==> src/rtl/click_decoder.sv <==
`default_nettype none
// ============================================================================
// Module      : click_decoder
// Description : Synchronises and debounces a raw active-low push-button, then
//               classifies each press gesture as a single or a double click.
//               Classified events are offered one at a time on a valid/ack
//               handshake. Single click selects write, double click selects
//               read in the downstream SDRAM test harness.
// Ports       : clk         - system clock (only clock)
//               rst         - synchronous reset, active-high
//               btn_n       - raw push-button, active-low, asynchronous, bouncy
//               btn_level   - debounced button level, 1 = pressed
//               evt_valid   - classified click event pending
//               evt_double  - event type while evt_valid: 0 single, 1 double
//               evt_ack     - consumer accepts the pending event
//               evt_overrun - sticky: an event was dropped while one pending
// Revision    : 1.0 - initial release
// ============================================================================
module click_decoder #(
  parameter int DEBOUNCE_CYCLES = 500000,
  parameter int WINDOW_CYCLES   = 12500000,
  parameter int CNT_WIDTH       = 24
) (
  input  logic clk,
  input  logic rst,
  input  logic btn_n,
  input  logic evt_ack,
  output logic btn_level,
  output logic evt_valid,
  output logic evt_double,
  output logic evt_overrun
);

  localparam logic [0:0] ST_IDLE = 1'b0;
  localparam logic [0:0] ST_WAIT = 1'b1;

  localparam logic [CNT_WIDTH-1:0] DB_LAST  = CNT_WIDTH'(DEBOUNCE_CYCLES - 1);
  localparam logic [CNT_WIDTH-1:0] WIN_LAST = CNT_WIDTH'(WINDOW_CYCLES - 1);

  logic                 sync_q1;
  logic                 sync_q2;
  logic                 btn_sync;
  logic [CNT_WIDTH-1:0] db_cnt;
  logic                 level_d;
  logic                 press;
  logic [0:0]           state;
  logic [CNT_WIDTH-1:0] win_cnt;
  logic                 emit;
  logic                 emit_double;

  // Two-flop synchroniser; reset value is the released (high) level.
  always_ff @(posedge clk) begin
    if (rst) begin
      sync_q1 <= 1'b1;
      sync_q2 <= 1'b1;
    end else begin
      sync_q1 <= btn_n;
      sync_q2 <= sync_q1;
    end
  end

  assign btn_sync = ~sync_q2;

  // Debounce: the level only follows btn_sync after it has disagreed for
  // DEBOUNCE_CYCLES consecutive cycles; any agreement restarts the count.
  always_ff @(posedge clk) begin
    if (rst) begin
      btn_level <= 1'b0;
      db_cnt    <= '0;
    end else if (btn_sync == btn_level) begin
      db_cnt <= '0;
    end else if (db_cnt == DB_LAST) begin
      btn_level <= ~btn_level;
      db_cnt    <= '0;
    end else begin
      db_cnt <= db_cnt + 1'b1;
    end
  end

  // Rising-edge detect of the debounced level; releases are not classified.
  always_ff @(posedge clk) begin
    if (rst) begin
      level_d <= 1'b0;
    end else begin
      level_d <= btn_level;
    end
  end

  assign press = btn_level & ~level_d;

  // A press arriving in the same cycle as the window timeout wins and is
  // reported as a double click.
  always_comb begin
    emit        = 1'b0;
    emit_double = 1'b0;
    if (state == ST_WAIT) begin
      if (press) begin
        emit        = 1'b1;
        emit_double = 1'b1;
      end else if (win_cnt == WIN_LAST) begin
        emit = 1'b1;
      end
    end
  end

  // Gesture FSM: IDLE waits for the first press, WAIT times the window.
  always_ff @(posedge clk) begin
    if (rst) begin
      state   <= ST_IDLE;
      win_cnt <= '0;
    end else begin
      case (state)
        ST_IDLE: begin
          win_cnt <= '0;
          if (press) begin
            state <= ST_WAIT;
          end
        end
        ST_WAIT: begin
          if (emit) begin
            state   <= ST_IDLE;
            win_cnt <= '0;
          end else begin
            win_cnt <= win_cnt + 1'b1;
          end
        end
        default: begin
          state   <= ST_IDLE;
          win_cnt <= '0;
        end
      endcase
    end
  end

  // Event handshake: a new event may replace the pending one only when the
  // consumer acknowledges in the same cycle; otherwise it is dropped and the
  // sticky overrun flag records the loss.
  always_ff @(posedge clk) begin
    if (rst) begin
      evt_valid   <= 1'b0;
      evt_double  <= 1'b0;
      evt_overrun <= 1'b0;
    end else if (emit) begin
      if (!evt_valid || evt_ack) begin
        evt_valid  <= 1'b1;
        evt_double <= emit_double;
      end else begin
        evt_overrun <= 1'b1;
      end
    end else if (evt_valid && evt_ack) begin
      evt_valid <= 1'b0;
    end
  end

endmodule
`default_nettype wire

==> config.mk <==
export PLATFORM = ihp-sg13g2
export DESIGN_NAME = click_decoder
export DESIGN_NICKNAME = d
export VERILOG_FILES = /design/src/rtl/click_decoder.sv
export SDC_FILE = /design/constraint.sdc
export NUM_CORES = 1
export LEC_CHECK = 0
export BUFFER_PORTS_ARGS = -buffer_cell sg13g2_buf_2
export CORE_MARGIN = 30
export CORE_UTILIZATION = 60
export CTS_BUF_LIST = sg13g2_buf_4 sg13g2_buf_8
export CTS_CLUSTER_DIAMETER = 200
export DETAILED_ROUTE_END_ITERATION = 10
export PLACE_DENSITY = 0.8
export SYNTH_ARGS = -nofsm -noshare
export SYNTH_HDL_FRONTEND = slang
export SYNTH_SLANG_ARGS = --single-unit
==> constraint.sdc <==
create_clock -name clk -period 1.6 [get_ports clk]
set_input_delay 0.08 -clock clk [delete_from_list [all_inputs] [get_ports clk]]
set_output_delay 0.08 -clock clk [all_outputs]
set_load 0.01 [all_outputs]
# == Word level (Yosys, flattened, before mapping) ==
# Index checks and enable logic that the tools add are counted.
# word_totals
reg_bits,56
inputBits,4
output_inout_bits,4
wordCells,44
# op_classes
addsub,2
eq_ne,4
mux,12
bitwise_logic,7
n_reduce_logical,9
# op_table
op,count
"adder 24 x 1 -> 24 bit, second input constant",2
one-hot mux 24 bit (2 select lines),1
"== test 24 x 19 -> 1 bit, second input constant",1
"== test 24 bit, second input constant",1
two-way mux 24 bit,1
two-way mux 1 bit,9
AND reduction 2 bit,4
NOT 1 bit,6
OR reduction 3 bit,1
"inequality test 2 x 1 -> 1 bit, second input constant",1
one-hot mux 1 bit (2 select lines),1
nonzero test 2 bit,1
bitwise AND 1 bit,1
== test 1 bit,1
logical AND 1 bit,1
logical NOT 1 bit,1
logical OR 1 bit,1

# == Longest topological paths before layout ==
# Gate-level depths: netlist of run 1.
# depth
depth_word,6
depth_mapped,7
ltp_nobuf,5

# == Worst setup path before layout of run 1 ==
# OpenSTA, ideal clock, no wires.
# synth_timing
path_kind,reg2reg
startpoint,reg db_cnt[0]
endpoint,reg db_cnt[18]
setup_time_ns,0.120
arrival_ns,1.028
required_time_ns,1.480
slack_ns,0.452
stages_incl_launch_ff,6
n_path_buf,0
period_less_slack_ns,1.148
cell_sequence,dfrbpq_1 > nand4_1 > nor4_2 > nand4_1 > xor2_1 > nor2_2
# synth_via
elab_chain_len,2
elab_cells_between_ends,3
classes_between,1 x add/sub; 1 x eq/ne; 1 x reduce/logical
# synth_lines
item,line_no,text
"start, declared",43,logic [CNT_WIDTH-1:0] db_cnt;
"start signal, assigned",76,db_cnt <= db_cnt + 1'b1;
branches (longest 2 deep; another with adder 24 x 1 -> 24 bit),n/a,
# Several ways; the timed one is not identified.
# A chain may end at the register's enable or synchronous reset.

# == Worst setup path after layout of run 1 ==
# layout_timing
startpoint,reg win_cnt[0]
endpoint,reg win_cnt[16]
# layout_via
elab_chain_len,6
elab_cells_between_ends,7
classes_between,1 x add/sub; 1 x eq/ne; 5 x mux
# layout_lines
item,line_no,text
"start, declared",47,logic [CNT_WIDTH-1:0] win_cnt;
"start signal, assigned",124,win_cnt <= win_cnt + 1'b1;
branches (longest 4 deep; another with adder 24 x 1 -> 24 bit),n/a,
two-way mux 24 bit *,120,if (emit) begin
one-hot mux 24 bit (2 select lines) *,112,case (state)
# Every way passes the cells marked *.

==> results of run 1 <==
## per-stage QoR
stage | hold WS (ns) | utilization | power, uW | setup WS, ns
after detailed placement | 0.248 | 0.689 | 1940 | 0.207
after CTS | 0.00517 | 0.706 | 2400 | 0.200
after global placement | 0.246 | 0.689 | 1940 | 0.290
after global routing | 0.0716 | 0.708 | 2440 | 0.0745
final | 0.0765 | 0.708 | 2390 | 0.206
after floorplan | 0.185 | - | 1930 | 0.452
## cell families (layout without fill, tap and decap cells)
kind of cell / Yosys count / count (layout) / synth area share
XOR/XNOR: 46 / 46 / 0.135
multiplexers: 1 / 1 / 0.00366
AND/OR/NAND/NOR: 142 / 142 / 0.263
AO/OA/AOI/OAI: 7 / 7 / 0.0128
buffers and inverters: 18 / 39 / 0.0304
other: 1 / 56 / 0.00147
flip-flops: 56 / 56 / 0.554
## worst max-delay path, delay by kind of cell (launching register included)
kind | cells | cell delay, ns
buffers and inverters | 1 | 0.19
AND/OR/NAND/NOR | 5 | 0.86
flip-flops | 1 | 0.23
## routing by layer
| metal | up-vias | track usage | share of wire |
|---|---|---|---|
| Metal3 | 26 | 0.0625 | 0.44 |
| Metal4 | 0 | 0 | 0.018 |
| Metal5 | - | 0 | 0 |
| Metal1 | 1048 | - | - |
| Metal2 | 811 | 0.105 | 0.55 |
## flip-flops by register name, indices dropped and copies added, names as in the netlist
signal,flops
btn_level,1
win_cnt,24
state,1
evt_valid,1
evt_double,1
level_d,1
sync_q2,1
evt_overrun,1
db_cnt,24
sync_q1,1
## synthesized netlist by cell type (2+ instances only)
library cell	number	share of area
a21oi_1	4	0.0073
and2_1	7	0.013
and3_1	2	0.0051
and4_1	4	0.012
buf_1	2	0.0029
buf_2	6	0.011
dfrbpq_1	56	0.55
inv_1	8	0.0088
nand2_1	11	0.016
nand2b_1	5	0.0092
nand2b_2	2	0.0059
nand3_1	20	0.037
nand4_1	18	0.040
nor2_1	53	0.078
nor3_1	3	0.0055
nor4_1	5	0.011
nor4_2	2	0.0088
o21ai_1	3	0.0055
or2_1	4	0.0073
xnor2_1	13	0.038
xor2_1	33	0.097
## power by group through the flow
stage          combinational (uW)  clock [uW]  sequential [uW]
2_1_floorplan                20.1           0             1910
3_3_place_gp                 24.4           0             1910
3_5_place_dp                 24.6           0             1910
4_1_cts                      24.7         492             1880
5_1_grt                      33.5         528             1880
6_report                     28.3         480             1890
## final timing paths
path | to | slack, ns | depth (start not counted)
setup / recovery | win_cnt[16]$_SDFF_PP0_ | 0.21 | 6
hold / removal | evt_overrun$_SDFFE_PP0P_ | 0.08 | 3
setup reg to reg | win_cnt[16]$_SDFF_PP0_ | 0.21 | 6
hold reg to reg | evt_overrun$_SDFFE_PP0P_ | 0.29 | 2
## layout make-up
type / count / area (um2)
clock buffer: 9 / 131
sequential: 56 / 2740
timing repair buffer: 22 / 181
inverter: 8 / 43.5
fill: 366 / 2290
multi-input combinational: 196 / 2050
tie: 56 / 406
## placed cells by master, fill, tap and decap left out, types with 5 or more instances in the layout
| cell type | n |
|---|---|
| tiehi | 56 |
| xor2_1 | 33 |
| xnor2_1 | 13 |
| dfrbpq_1 | 56 |
| nand2_1 | 11 |
| nand2b_1 | 5 |
| nor2_1 | 53 |
| buf_4 | 9 |
| buf_2 | 7 |
| and2_1 | 7 |
| buf_1 | 14 |
| nand4_1 | 18 |
| inv_1 | 8 |
| nor4_1 | 5 |
| nand3_1 | 20 |
==> results.py, run 1 <==
metrics = {
    "critical_path": {
        "reg2reg_from": "win_cnt[0]$_SDFF_PP0_",
        "path_common_cell": "nand4_1",
        "max_stage_delay_ns": 0.25,
        "critical_path_required_ns": 1.72,
        "crit_chain": "nand4_1 > nor3_1 > nand4_1 > nand2b_2 > buf_1 > nor2_1",
        "worst-setup-path-type": "flip-flop to flip-flop",
        "slowest_stage": "nand4_1",
        "path_max_fanout": 8,
        "end_kind": "flip-flop",
        "critPathLaunch": "win_cnt[0]$_SDFF_PP0_",
        "worst_setup_path_start_kind": "flip-flop",
        "arrival_ns": 1.51,
    },
    "final_layout": {
        "antenna_cells": 0,
        "stdcell_area_mm2": 0.00556,
        "synthToLayoutAreaGrowth_pct": 12.2,
        "drive_gt1_frac": 0.0634,
        "final_nets": 353,
        "final_cells": 347,
    },
    "timing": {
        "slew_viol_final": 0,
        "tns_ns": 0,
        "post-route-min-period_ns": 1.39,
        "skew_ns": 0.00600,
        "finalCritPeriodShare": 0.871,
        "hold_viol_final": 0,
        "rsz0062_at_grt": "no",
        "slew_headroom": 0.849,
        "max_freq_mhz": 717,
        "worst_pin_slew_ns": 0.379,
        "setup_viol": 0,
        "drv_fanout": 0,
    },
    "floorplan": {
        "coreArea_mm2": 0.00785,
        "tap_cells": 0,
        "rows": 23,
        "die_area_mm2": 0.0228,
        "ios": 8,
        "initial_utilization": 0.631,
        "die_w_um": 151,
        "die_y_um": 151,
    },
    "pwr": {
        "p_per_area_mw_per_mm2": 431,
        "p_seq_frac": 0.788,
        "ir_worst_vdd_mv": 3.87,
        "p_clk_frac": 0.201,
        "p_int_uw": 2100,
        "pwr-share-comb": 0.012,
        "p_switching_uw": 295,
        "p_leak_uw": 0.163,
        "swShare": 0.123,
    },
    "global_routing": {
        "antenna_found_initial": 0,
        "grt_pass1_wl_um": 10500,
        "grt_max_degree": 9,
        "grt_overflow_total": 0,
        "grt_pass1_vias": 1883,
        "grtUsageTotal": 0.0407,
    },
    "synth": {
        "synth.cell_area_mm2": 0.00495,
        "synth.distinct_cells": 31,
        "ys_ff_latch": 56,
        "yosysSeqAreaShare": 0.554,
        "synth_warnings": 1,
        "syn_inst": 271,
        "synth_area_per_cell_um2": 18.3,
        "ys.flop_type": "dfrbpq_1",
    },
    "routing": {
        "wl_metal2_um": 3510,
        "routed_wl_um": 6440,
        "drc": 0,
        "num_vias": 1885,
        "wl_per_cell_um": 18.6,
        "viasPerCell": 5.43,
        "drtPass1Iterations": 4,
        "drt-initial-drc-count": 99,
        "metal4_length_um": 116,
        "dr_wl_metal3_um": 2810,
        "drtAntennaViolNets": 0,
    },
    "hold_path": {
        "min_path_type": "input pin to flip-flop",
        "hp-start": "rst",
    },
    "clocking": {
        "cts-root-buf": "buf_4",
        "clockBufferDepth": 2,
        "cts_resized": 0,
        "numCtsBuffers": 9,
        "clk_pin_slew_ns": 0.05,
        "cts_max_level": 3,
        "postCtsHoldBufs": 0,
        "cts_tree": "done",
        "clkLatencyLatePin_ns": 0.23,
        "post-cts-setup-buffers": 0,
        "clkSinkCount": 56,
    },
    "run": {
        "drv_cap": 0,
    },
    "status": {
        "status": "finished clean",
    },
    "placement": {
        "place_area_mm2": 0.00541,
        "dp_cells": 337,
        "gp_congestion": 0.480,
        "place_hpwl_um": 5070,
        "io_buffers": 7,
    },
}
No activity file was read; power rests on OpenSTA's default activity.
==> inputs of run 2 (changes only) <==
--- a/config.mk
+++ b/config.mk
@@ -6,11 +6,12 @@
 export NUM_CORES = 1
 export LEC_CHECK = 0
 export BUFFER_PORTS_ARGS = -buffer_cell sg13g2_buf_2
-export CORE_MARGIN = 30
+export CORE_MARGIN = 24
 export CORE_UTILIZATION = 60
 export CTS_BUF_LIST = sg13g2_buf_4 sg13g2_buf_8
 export CTS_CLUSTER_DIAMETER = 200
 export DETAILED_ROUTE_END_ITERATION = 10
+export MAX_ROUTING_LAYER = Metal4
 export PLACE_DENSITY = 0.8
 export SYNTH_ARGS = -nofsm -noshare
 export SYNTH_HDL_FRONTEND = slang
==> results.py, run 2 (synthesis results as in run 1) <==
metrics = {
    "status": {
        "status": "finished clean",
    },
    "final_layout": {
        "antenna_cells": 0,
        "largest_registers": "db_cnt (24), win_cnt (24)",
        "final_nets": 355,
        "stdcell_area_mm2": 0.00558,
        "drive_gt1_frac": 0.0688,
        "fillers": 365,
        "final_cell_mix": "dfrbpq_1, tiehi, nor2_1",
        "synthToLayoutAreaGrowth_pct": 12.8,
    },
    "critical_path": {
        "path_max_fanout": 8,
        "slowest_stage": "nor4_2",
        "ff2ff_path_depth": 5,
        "critical_path_required_ns": 1.71,
        "critPathCapture": "win_cnt[23]$_SDFF_PP0_",
        "critPathLaunch": "win_cnt[1]$_SDFF_PP0_",
        "worst_setup_path_start_kind": "flip-flop",
        "cp_top_family": "simple AND/OR/NAND/NOR gates",
        "r2r_setup_slack_ns": 0.19,
        "crit_chain": "nand4_1 > nor4_2 > nand4_1 > xor2_1 > nor2_1",
        "r2r_end": "win_cnt[23]$_SDFF_PP0_",
        "critical_path_buf_inv_count": 0,
        "worst-setup-path-type": "flip-flop to flip-flop",
        "max_stage_delay_ns": 0.39,
        "path_common_cell": "nand4_1",
        "end_kind": "flip-flop",
        "worst-path-stages": 5,
        "arrival_ns": 1.52,
        "reg2reg_from": "win_cnt[1]$_SDFF_PP0_",
    },
    "global_routing": {
        "antenna_found_initial": 0,
        "grt_pass1_wl_um": 10900,
        "grt_overflow_total": 0,
        "grt_pass1_vias": 1971,
        "grtUsageTotal": 0.0680,
        "grt_max_degree": 9,
    },
    "floorplan": {
        "die_area_mm2": 0.0193,
        "coreArea_mm2": 0.00789,
        "die_y_um": 139,
        "tap_cells": 0,
        "initial_utilization": 0.628,
        "ios": 8,
        "rows": 23,
        "die_w_um": 139,
    },
    "routing": {
        "drt-initial-drc-count": 157,
        "drtPass1Iterations": 4,
        "num_vias": 1841,
        "drtAntennaViolNets": 0,
        "drc": 0,
        "viasPerCell": 5.28,
        "routed_wl_um": 6370,
        "wl_per_cell_um": 18.3,
    },
    "timing": {
        "setup_viol": 0,
        "drv_fanout": 0,
        "finalCritPeriodShare": 0.883,
        "slew_headroom": 0.839,
        "hold_viol_final": 0,
        "post-route-min-period_ns": 1.41,
        "tns_ns": 0,
        "worst_pin_slew_ns": 0.404,
        "max_freq_mhz": 708,
        "slew_viol_final": 0,
        "skew_ns": 0.00401,
        "rsz0062_at_grt": "no",
    },
    "placement": {
        "io_buffers": 7,
        "gp_congestion": 0.567,
        "place_area_mm2": 0.00541,
        "place_hpwl_um": 4850,
    },
    "pwr": {
        "p_leak_uw": 0.164,
        "ir_worst_vdd_mv": 4.15,
        "p_per_area_mw_per_mm2": 428,
    },
    "clocking": {
        "clkLatencyLatePin_ns": 0.23,
        "cts_tree": "done",
        "cts_resized": 0,
        "numCtsBuffers": 9,
        "cts_max_level": 3,
        "clockBufferDepth": 2,
        "cts-root-buf": "buf_4",
        "clk_pin_slew_ns": 0.05,
        "clkSinkCount": 56,
    },
    "hold_path": {
        "min_path_type": "input pin to flip-flop",
    },
    "run": {
        "drv_cap": 0,
    },
}
run 2: cell types whose count changed in the layout (fill, tap and decap cells not counted), sizes merged:
cell | before | now
buf | 30 | 31
dlygate4sd3 | 1 | 2
run 2: routing by layer:
metal   global-route usage  vias up  wire, um
Metal5                   -        -         0
Metal4                   0        0        26
Metal3              0.0782        8      2930
Metal2               0.123      784      3420
Metal1                   -     1049         -
run 2: area by class of cell:
| cell class | instances | area [um2] | area share |
|---|---|---|---|
| Multi-Input combinational cell | 196 | 2050 | 0.367 |
| Tie cell | 56 | 406 | 0.0728 |
| Timing Repair Buffer | 24 | 209 | 0.0374 |
| Sequential cell | 56 | 2740 | 0.491 |
| Clock buffer | 9 | 131 | 0.0234 |
| Inverter | 8 | 43.5 | 0.00780 |
run 2: report_power, final:
group / total (uW) / switching [uW] / internal, uW
Clock: 474 / 266 / 207
Sequential: 1890 / 1.16 / 1880
Combinational: 30.2 / 21.9 / 8.30
Total: 2390 / 289 / 2100
run 2: stage by stage:
| step | setup WS, ns | utilization | std cells | hold WS (ns) | power (uW) |
|---|---|---|---|---|---|
| after global placement | 0.210 | 0.686 | 337 | 0.224 | 1940 |
| after CTS | 0.146 | 0.705 | 347 | 0.00861 | 2410 |
| after floorplan | 0.452 | - | 326 | 0.185 | 1930 |
| final | 0.187 | 0.708 | 349 | 0.102 | 2390 |
| after detailed placement | 0.156 | 0.686 | 337 | 0.229 | 1940 |
| after global routing | 0.0394 | 0.708 | 349 | 0.0965 | 2460 |
run 2: worst min path at each step:
stage                       start                     end  slack, ns  cells past startpoint
after floorplan             btn_n      sync_q1$_SDFF_PP1_       0.19                      1
after global placement        rst        state$_SDFF_PP0_       0.22                      2
after detailed placement      rst        state$_SDFF_PP0_       0.23                      2
after CTS                   btn_n      sync_q1$_SDFF_PP1_      0.009                      2
after global routing      evt_ack  evt_valid$_SDFFE_PP0P_        0.1                      3
final                     evt_ack  evt_valid$_SDFFE_PP0P_       0.10                      3
run 2: worst register-to-register path: stages, from the launching register on:
cell and delay (ns):
dfrbpq_1 0.22, nand4_1 0.30, nor4_2 0.39, nand4_1 0.20, xor2_1 0.13, nor2_1 0.05
run 2: repair_timing:
action / in CTS / in global routing
hold endpoints to repair: 3 / 1
hold buffers: 1 / 1
setup endpoints to repair: 0 / 22
setup buffers: 0 / 1
==> inputs of run 3 (changes only) <==
--- a/config.mk
+++ b/config.mk
@@ -13,6 +13,7 @@
 export DETAILED_ROUTE_END_ITERATION = 10
 export MAX_ROUTING_LAYER = Metal4
 export PLACE_DENSITY = 0.8
+export RECOVER_POWER = 100
 export SYNTH_ARGS = -nofsm -noshare
 export SYNTH_HDL_FRONTEND = slang
 export SYNTH_SLANG_ARGS = --single-unit
==> results.py, run 3 (synthesis results as in run 1) <==
metrics = {
    "status": {
        "status": "finished clean",
    },
    "pwr": {
        "ir_worst_vdd_mv": 6.92,
        "p_leak_uw": 0.164,
        "p_per_area_mw_per_mm2": 429,
        "total_power_uw": 2390,
    },
    "clocking": {
        "numCtsBuffers": 9,
        "clk_pin_slew_ns": 0.05,
        "cts_tree": "done",
        "clkSinkCount": 56,
        "cts_max_level": 3,
        "clockBufferDepth": 2,
        "cts_resized": 0,
        "cts-root-buf": "buf_4",
        "clkLatencyLatePin_ns": 0.22,
    },
    "floorplan": {
        "ios": 8,
        "die_y_um": 139,
        "tap_cells": 0,
        "initial_utilization": 0.628,
        "die_area_mm2": 0.0193,
        "die_w_um": 139,
        "rows": 23,
        "coreArea_mm2": 0.00789,
    },
    "global_routing": {
        "grt_max_degree": 9,
        "grt_overflow_total": 0,
        "grt_pass1_wl_um": 10900,
        "antenna_found_initial": 0,
        "grt_pass1_vias": 1971,
        "grtUsageTotal": 0.0680,
    },
    "timing": {
        "hold_viol_final": 0,
        "worst_pin_slew_ns": 0.388,
        "slew_viol_final": 0,
        "tns_ns": 0,
        "setup_viol": 0,
        "drv_fanout": 0,
        "max_freq_mhz": 708,
        "slew_headroom": 0.845,
        "post-route-min-period_ns": 1.41,
        "skew_ns": 0.00401,
        "fin_hold_ws_ns": 0.105,
        "finalCritPeriodShare": 0.883,
        "rsz0062_at_grt": "no",
    },
    "placement": {
        "gp_congestion": 0.567,
        "dp_cells": 337,
        "io_buffers": 7,
        "place_hpwl_um": 4850,
    },
    "final_layout": {
        "drive_gt1_frac": 0.0487,
        "final_cell_mix": "dfrbpq_1, tiehi, nor2_1",
        "synthToLayoutAreaGrowth_pct": 12.4,
        "final_util": 0.706,
        "antenna_cells": 0,
        "final_cells": 349,
        "largest_registers": "db_cnt (24), win_cnt (24)",
        "final_nets": 355,
    },
    "critical_path": {
        "arrival_ns": 1.52,
        "path_max_fanout": 8,
        "end_kind": "flip-flop",
        "slowest_stage": "nand4_1",
        "worst-setup-path-type": "flip-flop to flip-flop",
        "max_stage_delay_ns": 0.26,
        "worst_setup_path_start_kind": "flip-flop",
        "crit_chain": "nand4_1 > nor3_1 > and4_1 > nand2b_1 > buf_2 > nor2_1",
        "critical_path_required_ns": 1.71,
    },
    "run": {
        "drv_cap": 0,
    },
    "routing": {
        "routed_wl_um": 6360,
        "drtAntennaViolNets": 0,
        "wl_per_cell_um": 18.2,
        "drc": 0,
        "num_vias": 1847,
        "viasPerCell": 5.29,
        "drtPass1Iterations": 4,
        "drt-initial-drc-count": 148,
    },
    "hold_path": {
        "min_path_type": "input pin to flip-flop",
    },
}
[run 3: changes by cell type in the layout (fill, tap and decap cells not counted)]
| cell | before | now |
|---|---|---|
| buf_1 | 13 | 18 |
| buf_2 | 9 | 4 |
| nand2b_1 | 5 | 6 |
| nand2b_2 | 2 | 1 |
| nor2_1 | 53 | 54 |
| nor2_2 | 1 | 0 |
[run 3: path summary, 6_finish.rpt]
path | from | end | slack [ns] | cells after the start
min | evt_ack | evt_valid$_SDFFE_PP0P_ | 0.10 | 3
min reg2reg | sync_q1$_SDFF_PP1_ | sync_q2$_SDFF_PP1_ | 0.31 | 1
max | db_cnt[0]$_SDFF_PP0_ | db_cnt[7]$_SDFF_PP0_ | 0.19 | 6
max reg2reg | db_cnt[0]$_SDFF_PP0_ | db_cnt[7]$_SDFF_PP0_ | 0.19 | 6
[run 3: area by class of cell]
type,count,area (um2)
sequential,56,2740
fill,371,2320
multi-input combinational,196,2040
tie,56,406
timing repair buffer,24,200
clock buffer,9,131
inverter,8,43.5
[run 3: metrics by stage]
| step | area, um2 | worst slack [ns] |
|---|---|---|
| final | 5560 | 0.187 |
| after floorplan | 5350 | 0.452 |
| after global placement | 5410 | 0.210 |
| after detailed placement | 5410 | 0.156 |
| after CTS | 5560 | 0.146 |
| after global routing | 5560 | 0.0305 |
[run 3: repair_timing]
action	CTS	global route
setup buffers	0	1
setup endpoints to repair	0	22
hold endpoints to repair	3	1
hold buffers	1	1
[run 3: per-layer routing]
layer | share of wire | wire, um | GRT usage
Metal2 | 0.53 | 3370 | 0.123
Metal3 | 0.46 | 2910 | 0.0782
Metal4 | 0.011 | 73 | 0
Metal5 | 0 | 0 | -
[run 3: report_power, final]
| group | internal [uW] | switching [uW] | total (uW) |
|---|---|---|---|
| Sequential | 1880 | 1.17 | 1890 |
| Clock | 207 | 266 | 473 |
| Combinational | 8.00 | 21.7 | 29.8 |
| Total | 2100 | 289 | 2390 |
[run 3: critical path, delay by kind of cell (launching register included)]
family        cells  cell delay (ns)
buf+inv           1             0.16
flops             1             0.24
simple gates      5             0.90
